[config.mk]
export PLATFORM = asap7
export DESIGN_NAME = key_debouncer_flat
export DESIGN_NICKNAME = d
export VERILOG_FILES = /design/src/rtl/key_debouncer_if.sv /design/src/rtl/key_debouncer.sv /design/src/flat_wrapper.sv
export SDC_FILE = /design/constraint.sdc
export NUM_CORES = 1
export LEC_CHECK = 0
export BUFFER_PORTS_ARGS = -buffer_cell BUFx2_ASAP7_75t_R
export CELL_PAD_IN_SITES_DETAIL_PLACEMENT = 1
export CELL_PAD_IN_SITES_GLOBAL_PLACEMENT = 1
export CORE_ASPECT_RATIO = 1.1
export CORE_MARGIN = 1
export CORE_UTILIZATION = 52
export CORNER = BC
export CTS_CLUSTER_DIAMETER = 8
export CTS_CLUSTER_SIZE = 30
export DETAILED_ROUTE_END_ITERATION = 10
export PLACE_DENSITY_LB_ADDON = 0.1
export SYNTH_ARGS = -nofsm -noshare
export SYNTH_HDL_FRONTEND = slang
export SYNTH_SLANG_ARGS = --single-unit
[constraint.sdc]
# times in ps, capacitances in fF
create_clock -name CLOCK_50 -period 560 [get_ports CLOCK_50]
set_clock_uncertainty 10 [all_clocks]
set_input_delay 28 -clock CLOCK_50 [delete_from_list [all_inputs] [get_ports CLOCK_50]]
set_output_delay 28 -clock CLOCK_50 [all_outputs]
set_load 1 [all_outputs]
[src/rtl/key_debouncer_if.sv]
// ---------------------------------------------------------------------------
// key_debouncer_if
//
// Groups the push-button signals of the key debouncer.
//   KEY          raw button levels, active-low (0 = pressed)
//   KEY_CLEAN    debounced level, same polarity as KEY
//   KEY_PRESS    one-cycle pulse on each accepted 1->0 of KEY_CLEAN
//   KEY_RELEASE  one-cycle pulse on each accepted 0->1 of KEY_CLEAN
//
// master: the side that owns the buttons (drives KEY, observes results).
// slave : the debouncer itself.
// ---------------------------------------------------------------------------
interface key_debouncer_if #(
    parameter int N_KEYS = 2
);
    logic [N_KEYS-1:0] KEY;
    logic [N_KEYS-1:0] KEY_CLEAN;
    logic [N_KEYS-1:0] KEY_PRESS;
    logic [N_KEYS-1:0] KEY_RELEASE;

    modport master (
        output KEY,
        input  KEY_CLEAN,
        input  KEY_PRESS,
        input  KEY_RELEASE
    );

    modport slave (
        input  KEY,
        output KEY_CLEAN,
        output KEY_PRESS,
        output KEY_RELEASE
    );
endinterface

[src/rtl/key_debouncer.sv]
// ---------------------------------------------------------------------------
// key_debouncer
//
// N_KEYS independent push-button debouncers. Each raw key is brought into
// the CLOCK_50 domain through two flops, then a level change is accepted
// only after the synchronized value has differed from the debounced value
// for CNT_MAX consecutive clock edges. Any return to the debounced value
// before that restarts the wait.
//
// Parameters
//   N_KEYS   number of channels
//   CNT_MAX  stable edges needed to accept a change (must be >= 2)
//
// Ports
//   CLOCK_50  clock, all state updates on its rising edge
//   reset     synchronous, active-high; keys return to released (1)
//   keys      key_debouncer_if.slave: KEY in; KEY_CLEAN, KEY_PRESS,
//             KEY_RELEASE out (all outputs registered)
// ---------------------------------------------------------------------------
module key_debouncer #(
    parameter int N_KEYS  = 2,
    parameter int CNT_MAX = 1000000
) (
    input  logic            CLOCK_50,
    input  logic            reset,
    key_debouncer_if.slave  keys
);

    localparam int CNT_W = ($clog2(CNT_MAX) > 1) ? $clog2(CNT_MAX) : 1;
    localparam logic [CNT_W-1:0] CNT_LAST = CNT_W'(CNT_MAX - 1);

    genvar gi;
    generate
        for (gi = 0; gi < N_KEYS; gi++) begin : g_chan
            logic             s1_reg;
            logic             s2_reg;
            logic             clean_reg;
            logic             clean_next;
            logic             press_reg;
            logic             press_next;
            logic             release_reg;
            logic             release_next;
            logic [CNT_W-1:0] cnt_reg;
            logic [CNT_W-1:0] cnt_next;
            logic             pending;
            logic             accept;

            // PENDING whenever the synchronized level disagrees with the
            // debounced one; STABLE otherwise (counter parked at 0).
            assign pending = (s2_reg != clean_reg);
            assign accept  = pending && (cnt_reg == CNT_LAST);

            // State register
            always_ff @(posedge CLOCK_50) begin
                if (reset) begin
                    s1_reg      <= 1'b1;
                    s2_reg      <= 1'b1;
                    clean_reg   <= 1'b1;
                    cnt_reg     <= '0;
                    press_reg   <= 1'b0;
                    release_reg <= 1'b0;
                end else begin
                    s1_reg      <= keys.KEY[gi];
                    s2_reg      <= s1_reg;
                    clean_reg   <= clean_next;
                    cnt_reg     <= cnt_next;
                    press_reg   <= press_next;
                    release_reg <= release_next;
                end
            end

            // Next state: count while pending, accept at CNT_LAST. A glitch
            // (sync back to the clean level) drops into the default clear.
            always_comb begin
                cnt_next   = '0;
                clean_next = clean_reg;
                if (accept) begin
                    clean_next = s2_reg;
                end else if (pending) begin
                    cnt_next = cnt_reg + CNT_W'(1);
                end
            end

            // Pulses are computed from the accept decision so they land in
            // the same register update as the new KEY_CLEAN level.
            always_comb begin
                press_next   = 1'b0;
                release_next = 1'b0;
                if (accept) begin
                    press_next   = ~s2_reg;
                    release_next = s2_reg;
                end
            end

            assign keys.KEY_CLEAN[gi]   = clean_reg;
            assign keys.KEY_PRESS[gi]   = press_reg;
            assign keys.KEY_RELEASE[gi] = release_reg;
        end
    endgenerate

endmodule

[src/flat_wrapper.sv]
// flat-port wrapper written by rule: the top's interface ports become plain ports
module key_debouncer_flat 
#(
    parameter int N_KEYS  = 2,
    parameter int CNT_MAX = 1000000
)
  (CLOCK_50, reset, keys_KEY, keys_KEY_CLEAN, keys_KEY_PRESS, keys_KEY_RELEASE);
  key_debouncer_if #(.N_KEYS(N_KEYS)) keys_i ();
  input  logic CLOCK_50;
  input  logic reset;
  input wire logic [$bits(keys_i.KEY)-1:0] keys_KEY;
  output wire logic [$bits(keys_i.KEY_CLEAN)-1:0] keys_KEY_CLEAN;
  output wire logic [$bits(keys_i.KEY_PRESS)-1:0] keys_KEY_PRESS;
  output wire logic [$bits(keys_i.KEY_RELEASE)-1:0] keys_KEY_RELEASE;
  assign keys_i.KEY = keys_KEY;
  assign keys_KEY_CLEAN = keys_i.KEY_CLEAN;
  assign keys_KEY_PRESS = keys_i.KEY_PRESS;
  assign keys_KEY_RELEASE = keys_i.KEY_RELEASE;
  key_debouncer #(.N_KEYS(N_KEYS), .CNT_MAX(CNT_MAX)) u_core (.CLOCK_50(CLOCK_50), .reset(reset), .keys(keys_i));
endmodule
### Yosys cells after proc, flatten, opt, wreduce, memory -nomap -nowiden

Cells that the tools add are included.
Widths: inputs -> output; s select.

* add/sub/neg operators: 2
* eq/ne operators: 4
* bitwise logic cells: 6
* reductions and logical operators: 6

Operators with widths (number)
* $add 20x1->20 const B: 2
* $eq 20x20->1 const B: 2
* $not 1->1: 6
* $reduce_or 3->1: 2
* $reduce_or 2->1: 2
* $logic_and 1x1->1: 2
* $ne 1x1->1: 2

* bits in registers: 50
* bits of input ports: 4
* output and inout bits: 6

### Longest topological paths before layout

Gate-level depths: netlist of the first run.

* word-level depth: 4
* depth in mapped cells: 6

### Least setup slack after synthesis of the first run

No wires, ideal clock.

* kind: flip-flop to flip-flop
* start: register u_core.g_chan[0].cnt_reg[0]
* end: register u_core.g_chan[0].cnt_reg[15]
* arrival: 184.2 ps
* data required time: 534.6 ps
* path slack: 350.5 ps
* cell stages (with the launch flop): 7
* cell sequence: DFFHQNx1 -> OR5x1 -> BUFx6f -> OR4x2 -> BUFx6f -> OAI21x1 -> AND4x2

* longest elaborated chain between the ends: 3

RTL lines
* start, declared: line key_debouncer.sv:43 `logic [CNT_W-1:0] cnt_reg;`
* start signal, assigned: line key_debouncer.sv:66 `cnt_reg <= cnt_next;`
* branches (longest 3 deep; another with $add 20x1->20)

Several ways; the timed one is not identified.
A chain may end at the register's enable or synchronous reset.

### Worst setup path after layout of the first run

* start: register u_core.g_chan[1].cnt_reg[0]
* end: register u_core.g_chan[1].cnt_reg[19]

* longest elaborated chain between the ends: 3

RTL lines (line)
* start, declared: key_debouncer.sv:43
* start signal, assigned: key_debouncer.sv:66
* branches (longest 3 deep; another with $add 20x1->20)

Several ways; the timed one is not identified.

==> flow_summary_export.csv, run 1 <==
group,metric,value,unit
run_status,status,"completed",
clock_network,htree_levels,2,
timing,worst_slew_pin_slew,106.4,ps
synthesis,synth_fa_ha_area_share,0,%
clock_network,cts_hold_buffers,6,
routing,wl_per_cell,1.683,um
clock_network,cts_tree,"done",
timing,slew_viol_final,0,
synthesis,netlist_instances,257,
clock_network,clock-root-buffer,"BUFx2",
floorplanning,io_pins,10,
synthesis,synth_area,35.33,sq um
timing,fin_crit_sh,41.79,%
cells_and_area,nets,266,
pwr,switchingPower,0.00004592,W
flow_run,maxCapViolCount,0,
cells_and_area,layout.cells.non_filler,325,
synthesis,yosysTopAreaCell,"DFFHQNx1",
floorplanning,start_util,53.90,%
synthesis,synth_comb_area_leader,"simple AND/OR/NAND/NOR gates",
placement,dp_hpwl,391.2,um
floorplanning,die_y,10.64,um
synthesis,yosysMostFrequentCell,"DFFHQNx1",
placement,io_buffers,9,
global_routing,grt_use_total,6.816,%
clock_network,cts_setup_buffers,0,
timing,timing_hold_violations_final,0,
setup_path,cp_top_family,"simple AND/OR/NAND/NOR gates",
setup_path,cpPeakStageDelay,60,ps
synthesis,synth_xor_area_share,4.540,%
cells_and_area,areaGrowthSynthToFinish,5.903,%
synthesis,syn_area_per_cell,0.1375,sq um
synthesis,ys_seq_area_share,41.27,%
cells_and_area,largest_register_ffs,40,
synthesis,dominantRegCellSynth,"DFFHQNx1",
routing,drc_errors,0,
cells_and_area,utilization,57.09,%
routing,vias,2175,
pwr,p_int,0.0001675,W
clock_network,cts_resized,0,
pwr,p_comb_share,2.3,%
floorplanning,rows,31,
clock_network,cts_inserted_buffers,5,
synthesis,synth_nets,261,
setup_path,crit_chain,"OR5x1, OR4x1, OAI21x1, AND4x1",
setup_path,path_buf_inv,0,
clock_network,clk_latency,42,ps
synthesis,synth-simple-area-share,38.63,%
timing,fmax,4273,MHz
setup_path,crit_slowest_cell,"OR4x1",
global_routing,grt_max_degree,22,
pwr,peakVddDrop,1.211,mV
pwr,p_clk_share,34.4,%
timing,fin_tns_setup,0,ps
synthesis,synth_compound_area_share,8.172,%
setup_path,crit_required,582,ps
cells_and_area,layout-drive-gt1-share,31.94,%
synthesis,ys_warn_count,1,
timing,max_slew_margin,66.75,%
synthesis,synthArstFlopShare,0,%
floorplanning,die_area,104.9,sq um
timing,rsz0062_at_grt,"no",
timing,finalSetupViolations,0,
setup_path,worstSetupEndpointType,"flop",
floorplanning,fp.dieW,9.858,um
setup_path,path_class,"reg -> reg",
setup_path,crit_arrival,256,ps
synthesis,yosys-top-cells-area,"DFFHQNx1 (41%), AND4x1 (6.1%), OAI21x1 (5.0%)",
global_routing,grt_pass1_vias,2239,
synthesis,synth_cell_types,31,
cells_and_area,n_antenna_cell,0,
routing,dr.pass1.iters,3,
placement,place_congestion,0.5421,
timing,final.min_clock_period,234.0,ps
setup_path,startpoint_type,"flop",
timing,hold_slack,4.140,ps
worst_hold_path,hp-class,"in -> reg",
floorplanning,core,65.54,sq um
synthesis,yosysTopAreaCellShare,41.27,%
clock_network,clk_transition_reported_paths,32,ps
global_routing,grt_pass1_wl,946,um
setup_path,cp_max_fo,11,
routing,drtIter0Drc,39,
pwr,leakagePower,22.24,nW
routing,via_per_inst,6.692,
pwr,switching_share,21.52,%
pwr,cellPowerDensity,5704,nW/um^2
routing,ant_nets,0,
routing,routed_wl,547,um
global_routing,grt_overflow,0,
placement,placed_cells,311,
synthesis,ys_ff_latch,50,
clock_network,clock_path_buffers,2,
pwr,seq_power_share,63.2,%
clock_network,cts.sinks,50,
synthesis,synth_top_cells_by_count,"DFFHQNx1 (50), INVx1 (23), AND4x1 (21)",
==> cell type report <==
class,instances,area (sq um)
fill,458,28.12
multi-input combinational,167,18.14
sequential,50,14.58
tap,62,1.808
timing repair buffer,15,1.094
inverter,23,1.006
clock buffer,8,0.7873
==> cells in the final DEF, fill, tap and decap left out, types with 2 or more instances in the layout <==
master,count
XNOR2x2,5
AND4x2,12
AND4x1,21
XOR2x2,5
OR4x2,4
NAND2x1,17
NOR2x1,8
OA21x2,4
INVx1,23
BUFx2,21
OR5x1,6
AND5x1,3
OR2x4,5
OR3x1,15
AOI21x1,2
OR4x1,6
NOR3x1,7
OR2x2,10
AND2x2,4
AND3x1,3
OR3x2,5
AND3x2,6
OAI21x1,15
DFFHQNx1,50
==> worst reg2reg max path, delay by kind of cell (launching register included) <==
family          cells  stage delay (ps)
simple gates        3              143
flops               1               53
compound gates      1               19
==> per-stage QoR <==
| step | cell area, sq um | power (W) | setup slack [ps] |
|---|---|---|---|
| floorplan | 35.33 | 0.0001436 | 350.5 |
| global placement | 36.19 | 0.0001443 | 331.7 |
| detailed placement | 36.19 | 0.0001444 | 329.8 |
| CTS | 37.41 | 0.0002149 | 326.7 |
| global route | 37.41 | 0.0002180 | 318.0 |
| finish | 37.41 | 0.0002134 | 326.0 |
==> routing by layer <==
metal  vias up  wire length (um)  GRT usage, %
M7           -                 0             0
M6           0                 0             0
M5           0                13         2.004
M4          16                19         1.764
M3          41               295         14.93
M2        1202               218         14.15
M1         916                 -             -
==> power groups by stage <==
| stage | Sequential, W | Combinational [W] | Clock [W] |
|---|---|---|---|
| 6_report | 0.000135 | 0.00000495 | 0.0000735 |
| 5_1_grt | 0.000135 | 0.00000526 | 0.0000777 |
| 4_1_cts | 0.000135 | 0.00000499 | 0.0000749 |
| 3_5_place_dp | 0.000140 | 0.00000410 | 0 |
| 3_3_place_gp | 0.000140 | 0.00000407 | 0 |
| 2_1_floorplan | 0.000140 | 0.00000339 | 0 |
==> cell families (layout without fill, tap and decap cells) <==
| kind of cell | after synthesis | after routing |
|---|---|---|
| compound gates | 24 | 24 |
| xor+xnor | 10 | 10 |
| buf+inv | 40 | 46 |
| flops | 50 | 50 |
| simple gates | 133 | 133 |
==> worst paths after layout <==
path | from | end | slack, ps | depth (start not counted)
min reg2reg | u_core.g_chan[1].s1_reg | u_core.g_chan[1].s2_reg | 22 | 1
max | u_core.g_chan[1].cnt_reg[0] | u_core.g_chan[1].cnt_reg[19] | 326 | 4
max reg2reg | u_core.g_chan[1].cnt_reg[0] | u_core.g_chan[1].cnt_reg[19] | 326 | 4
min | reset | u_core.g_chan[1].s2_reg | 4 | 3
(Power assumes the default switching activity.)
==> inputs of run 2 (changes only) <==
Settings changed: CORE_UTILIZATION 52 to 45.
Clock period 560 ps to 210 ps, I/O delays scaled along.
==> flow_summary_export.csv, run 2 (synthesis gave the netlist of run 1 again) <==
group,metric,value,unit
routing,drc_errors,0,
setup_path,cp_max_fo,11,
routing,routed_wl,623,um
floorplanning,fp.dieW,10.45,um
timing,fin_crit_sh,96.87,%
pwr,switchingPower,0.0001235,W
floorplanning,core,76.84,sq um
clock_network,clock_path_buffers,2,
setup_path,crit_arrival,228,ps
cells_and_area,largest_register_ffs,40,
cells_and_area,layout-drive-gt1-share,38.70,%
routing,wl_m3,347,um
setup_path,worstSetupEndpointType,"flop",
setup_path,path_buf_inv,1,
setup_path,path_class,"reg -> reg",
floorplanning,io_pins,10,
routing,drtIter0Drc,48,
clock_network,htree_levels,2,
setup_path,crit_required,234,ps
pwr,switching_share,21.59,%
floorplanning,die_area,118.0,sq um
placement,place_congestion,0.5219,
routing,wl_m4,19,um
routing,dr.pass1.iters,2,
routing,m2_length,243,um
clock_network,clk_transition_reported_paths,33,ps
run_status,status,"completed",
clock_network,cts.sinks,50,
pwr,seq_power_share,62.8,%
setup_path,startpoint_type,"flop",
clock_network,cts_inserted_buffers,5,
global_routing,grt_pass1_wl,1012,um
placement,io_buffers,9,
timing,final.min_clock_period,203.4,ps
flow_run,maxCapViolCount,0,
cells_and_area,final_cell_mix,"DFFHQNx1 (50), BUFx2 (24), INVx1 (23), AND4x1 (21), BUFx3 (21)",
cells_and_area,areaGrowthSynthToFinish,14.24,%
cells_and_area,nets,295,
global_routing,grt_use_total,6.588,%
pwr,peakVddDrop,3.767,mV
placement,placed_cells,339,
worst_hold_path,hp-class,"in -> reg",
timing,finalSetupViolations,0,
global_routing,grt_pass1_vias,2351,
timing,fin_tns_setup,0,ps
timing,setup_slack,6.575,ps
floorplanning,rows,34,
cells_and_area,layout.cells.non_filler,360,
placement,dp_slack,7.128,ps
pwr,leakagePower,26.94,nW
setup_path,crit_chain,"OR5x1, OR4x1, BUFx6f, OAI21x1, AND4x1",
setup_path,crit_slowest_cell,"OR5x1",
clock_network,clk_latency,42,ps
clock_network,cts_tree,"done",
global_routing,grt_max_degree,21,
placement,dp_hpwl,425.1,um
timing,fmax,4916,MHz
timing,slew_viol_final,0,
global_routing,grt_overflow,0,
pwr,p_clk_share,34.3,%
pwr,cellPowerDensity,14170,nW/um^2
pwr,p_int,0.0004484,W
cells_and_area,n_antenna_cell,0,
floorplanning,start_util,45.98,%
routing,ant_nets,0,
routing,vias,2352,
routing,wl_per_cell,1.731,um
timing,max_slew_margin,82.89,%
setup_path,cp_top_family,"simple AND/OR/NAND/NOR gates",
timing,timing_hold_violations_final,0,
clock_network,clock-root-buffer,"BUFx2",
cells_and_area,fill_cells,525,
setup_path,cpPeakStageDelay,53,ps
routing,via_per_inst,6.533,
timing,rsz0062_at_grt,"no",
pwr,p_comb_share,2.9,%
timing,worst_slew_pin_slew,54.75,ps
floorplanning,die_y,11.29,um
cells_and_area,final_common_cell,"DFFHQNx1",
-- run 2: worst reg2reg max path, stage delays in order, from the launching register on --
cell      delay [ps]
DFFHQNx1          46
OR5x1             53
OR4x1             35
BUFx6f            18
OAI21x1           12
AND4x1            23
-- run 2: per-layer routing --
metal | track usage (%) | part of all wire (%)
M2 | 12.27 | 39
M5 | 1.553 | 2.1
M7 | 0 | 0
M4 | 1.780 | 3.0
M6 | 0 | 0
M3 | 15.96 | 56
-- run 2: path summary, 6_finish.rpt --
kind	cells past startpoint	slack, ps	to	start
min	5	5	u_core.g_chan[1].s1_reg	keys_KEY[1]
min reg2reg	1	22	u_core.g_chan[0].s2_reg	u_core.g_chan[0].s1_reg
max	5	7	u_core.g_chan[1].cnt_reg[17]	u_core.g_chan[1].cnt_reg[3]
max reg2reg	5	7	u_core.g_chan[1].cnt_reg[17]	u_core.g_chan[1].cnt_reg[3]
-- run 2: final cells by class --
type                            instances  area (sq um)  share of cell area (%)
Tap cell                               68         1.983                   4.913
Sequential cell                        50         14.58                   36.13
Timing Repair Buffer                   43         3.732                   9.249
Multi-Input combinational cell        168         18.27                   45.27
Clock buffer                            8        0.7873                   1.951
Inverter                               23         1.006                   2.493
-- run 2: per-stage QoR --
step | instance area, sq um | total power (W) | hold WS (ps) | util [%]
2_1_floorplan | 35.33 | 0.0003829 | 5.050 | -
3_3_place_gp | 38.46 | 0.0003862 | 16.63 | 50.06
3_5_place_dp | 38.46 | 0.0003863 | 16.78 | 50.06
4_1_cts | 39.91 | 0.0005752 | 4.382 | 51.94
5_1_grt | 40.36 | 0.0005860 | 3.318 | 52.52
6_report | 40.36 | 0.0005719 | 5.292 | 52.52
-- run 2: timing repair --
action                                  in CTS  in global routing
endpoints found under the setup margin       0                  2
setup buffers                                0                  3
hold buffers                                 9                  0
gates resized for setup                      0                  1
hold endpoints to repair                     8                  0
-- run 2: power by group through the flow --
| stage | clock (W) | combinational, W | sequential, W |
|---|---|---|---|
| 2_1_floorplan | 0 | 0.00000902 | 0.000374 |
| 3_3_place_gp | 0 | 0.0000126 | 0.000374 |
| 3_5_place_dp | 0 | 0.0000127 | 0.000374 |
| 4_1_cts | 0.000199 | 0.0000163 | 0.000359 |
| 5_1_grt | 0.000209 | 0.0000172 | 0.000360 |
| 6_report | 0.000196 | 0.0000164 | 0.000359 |
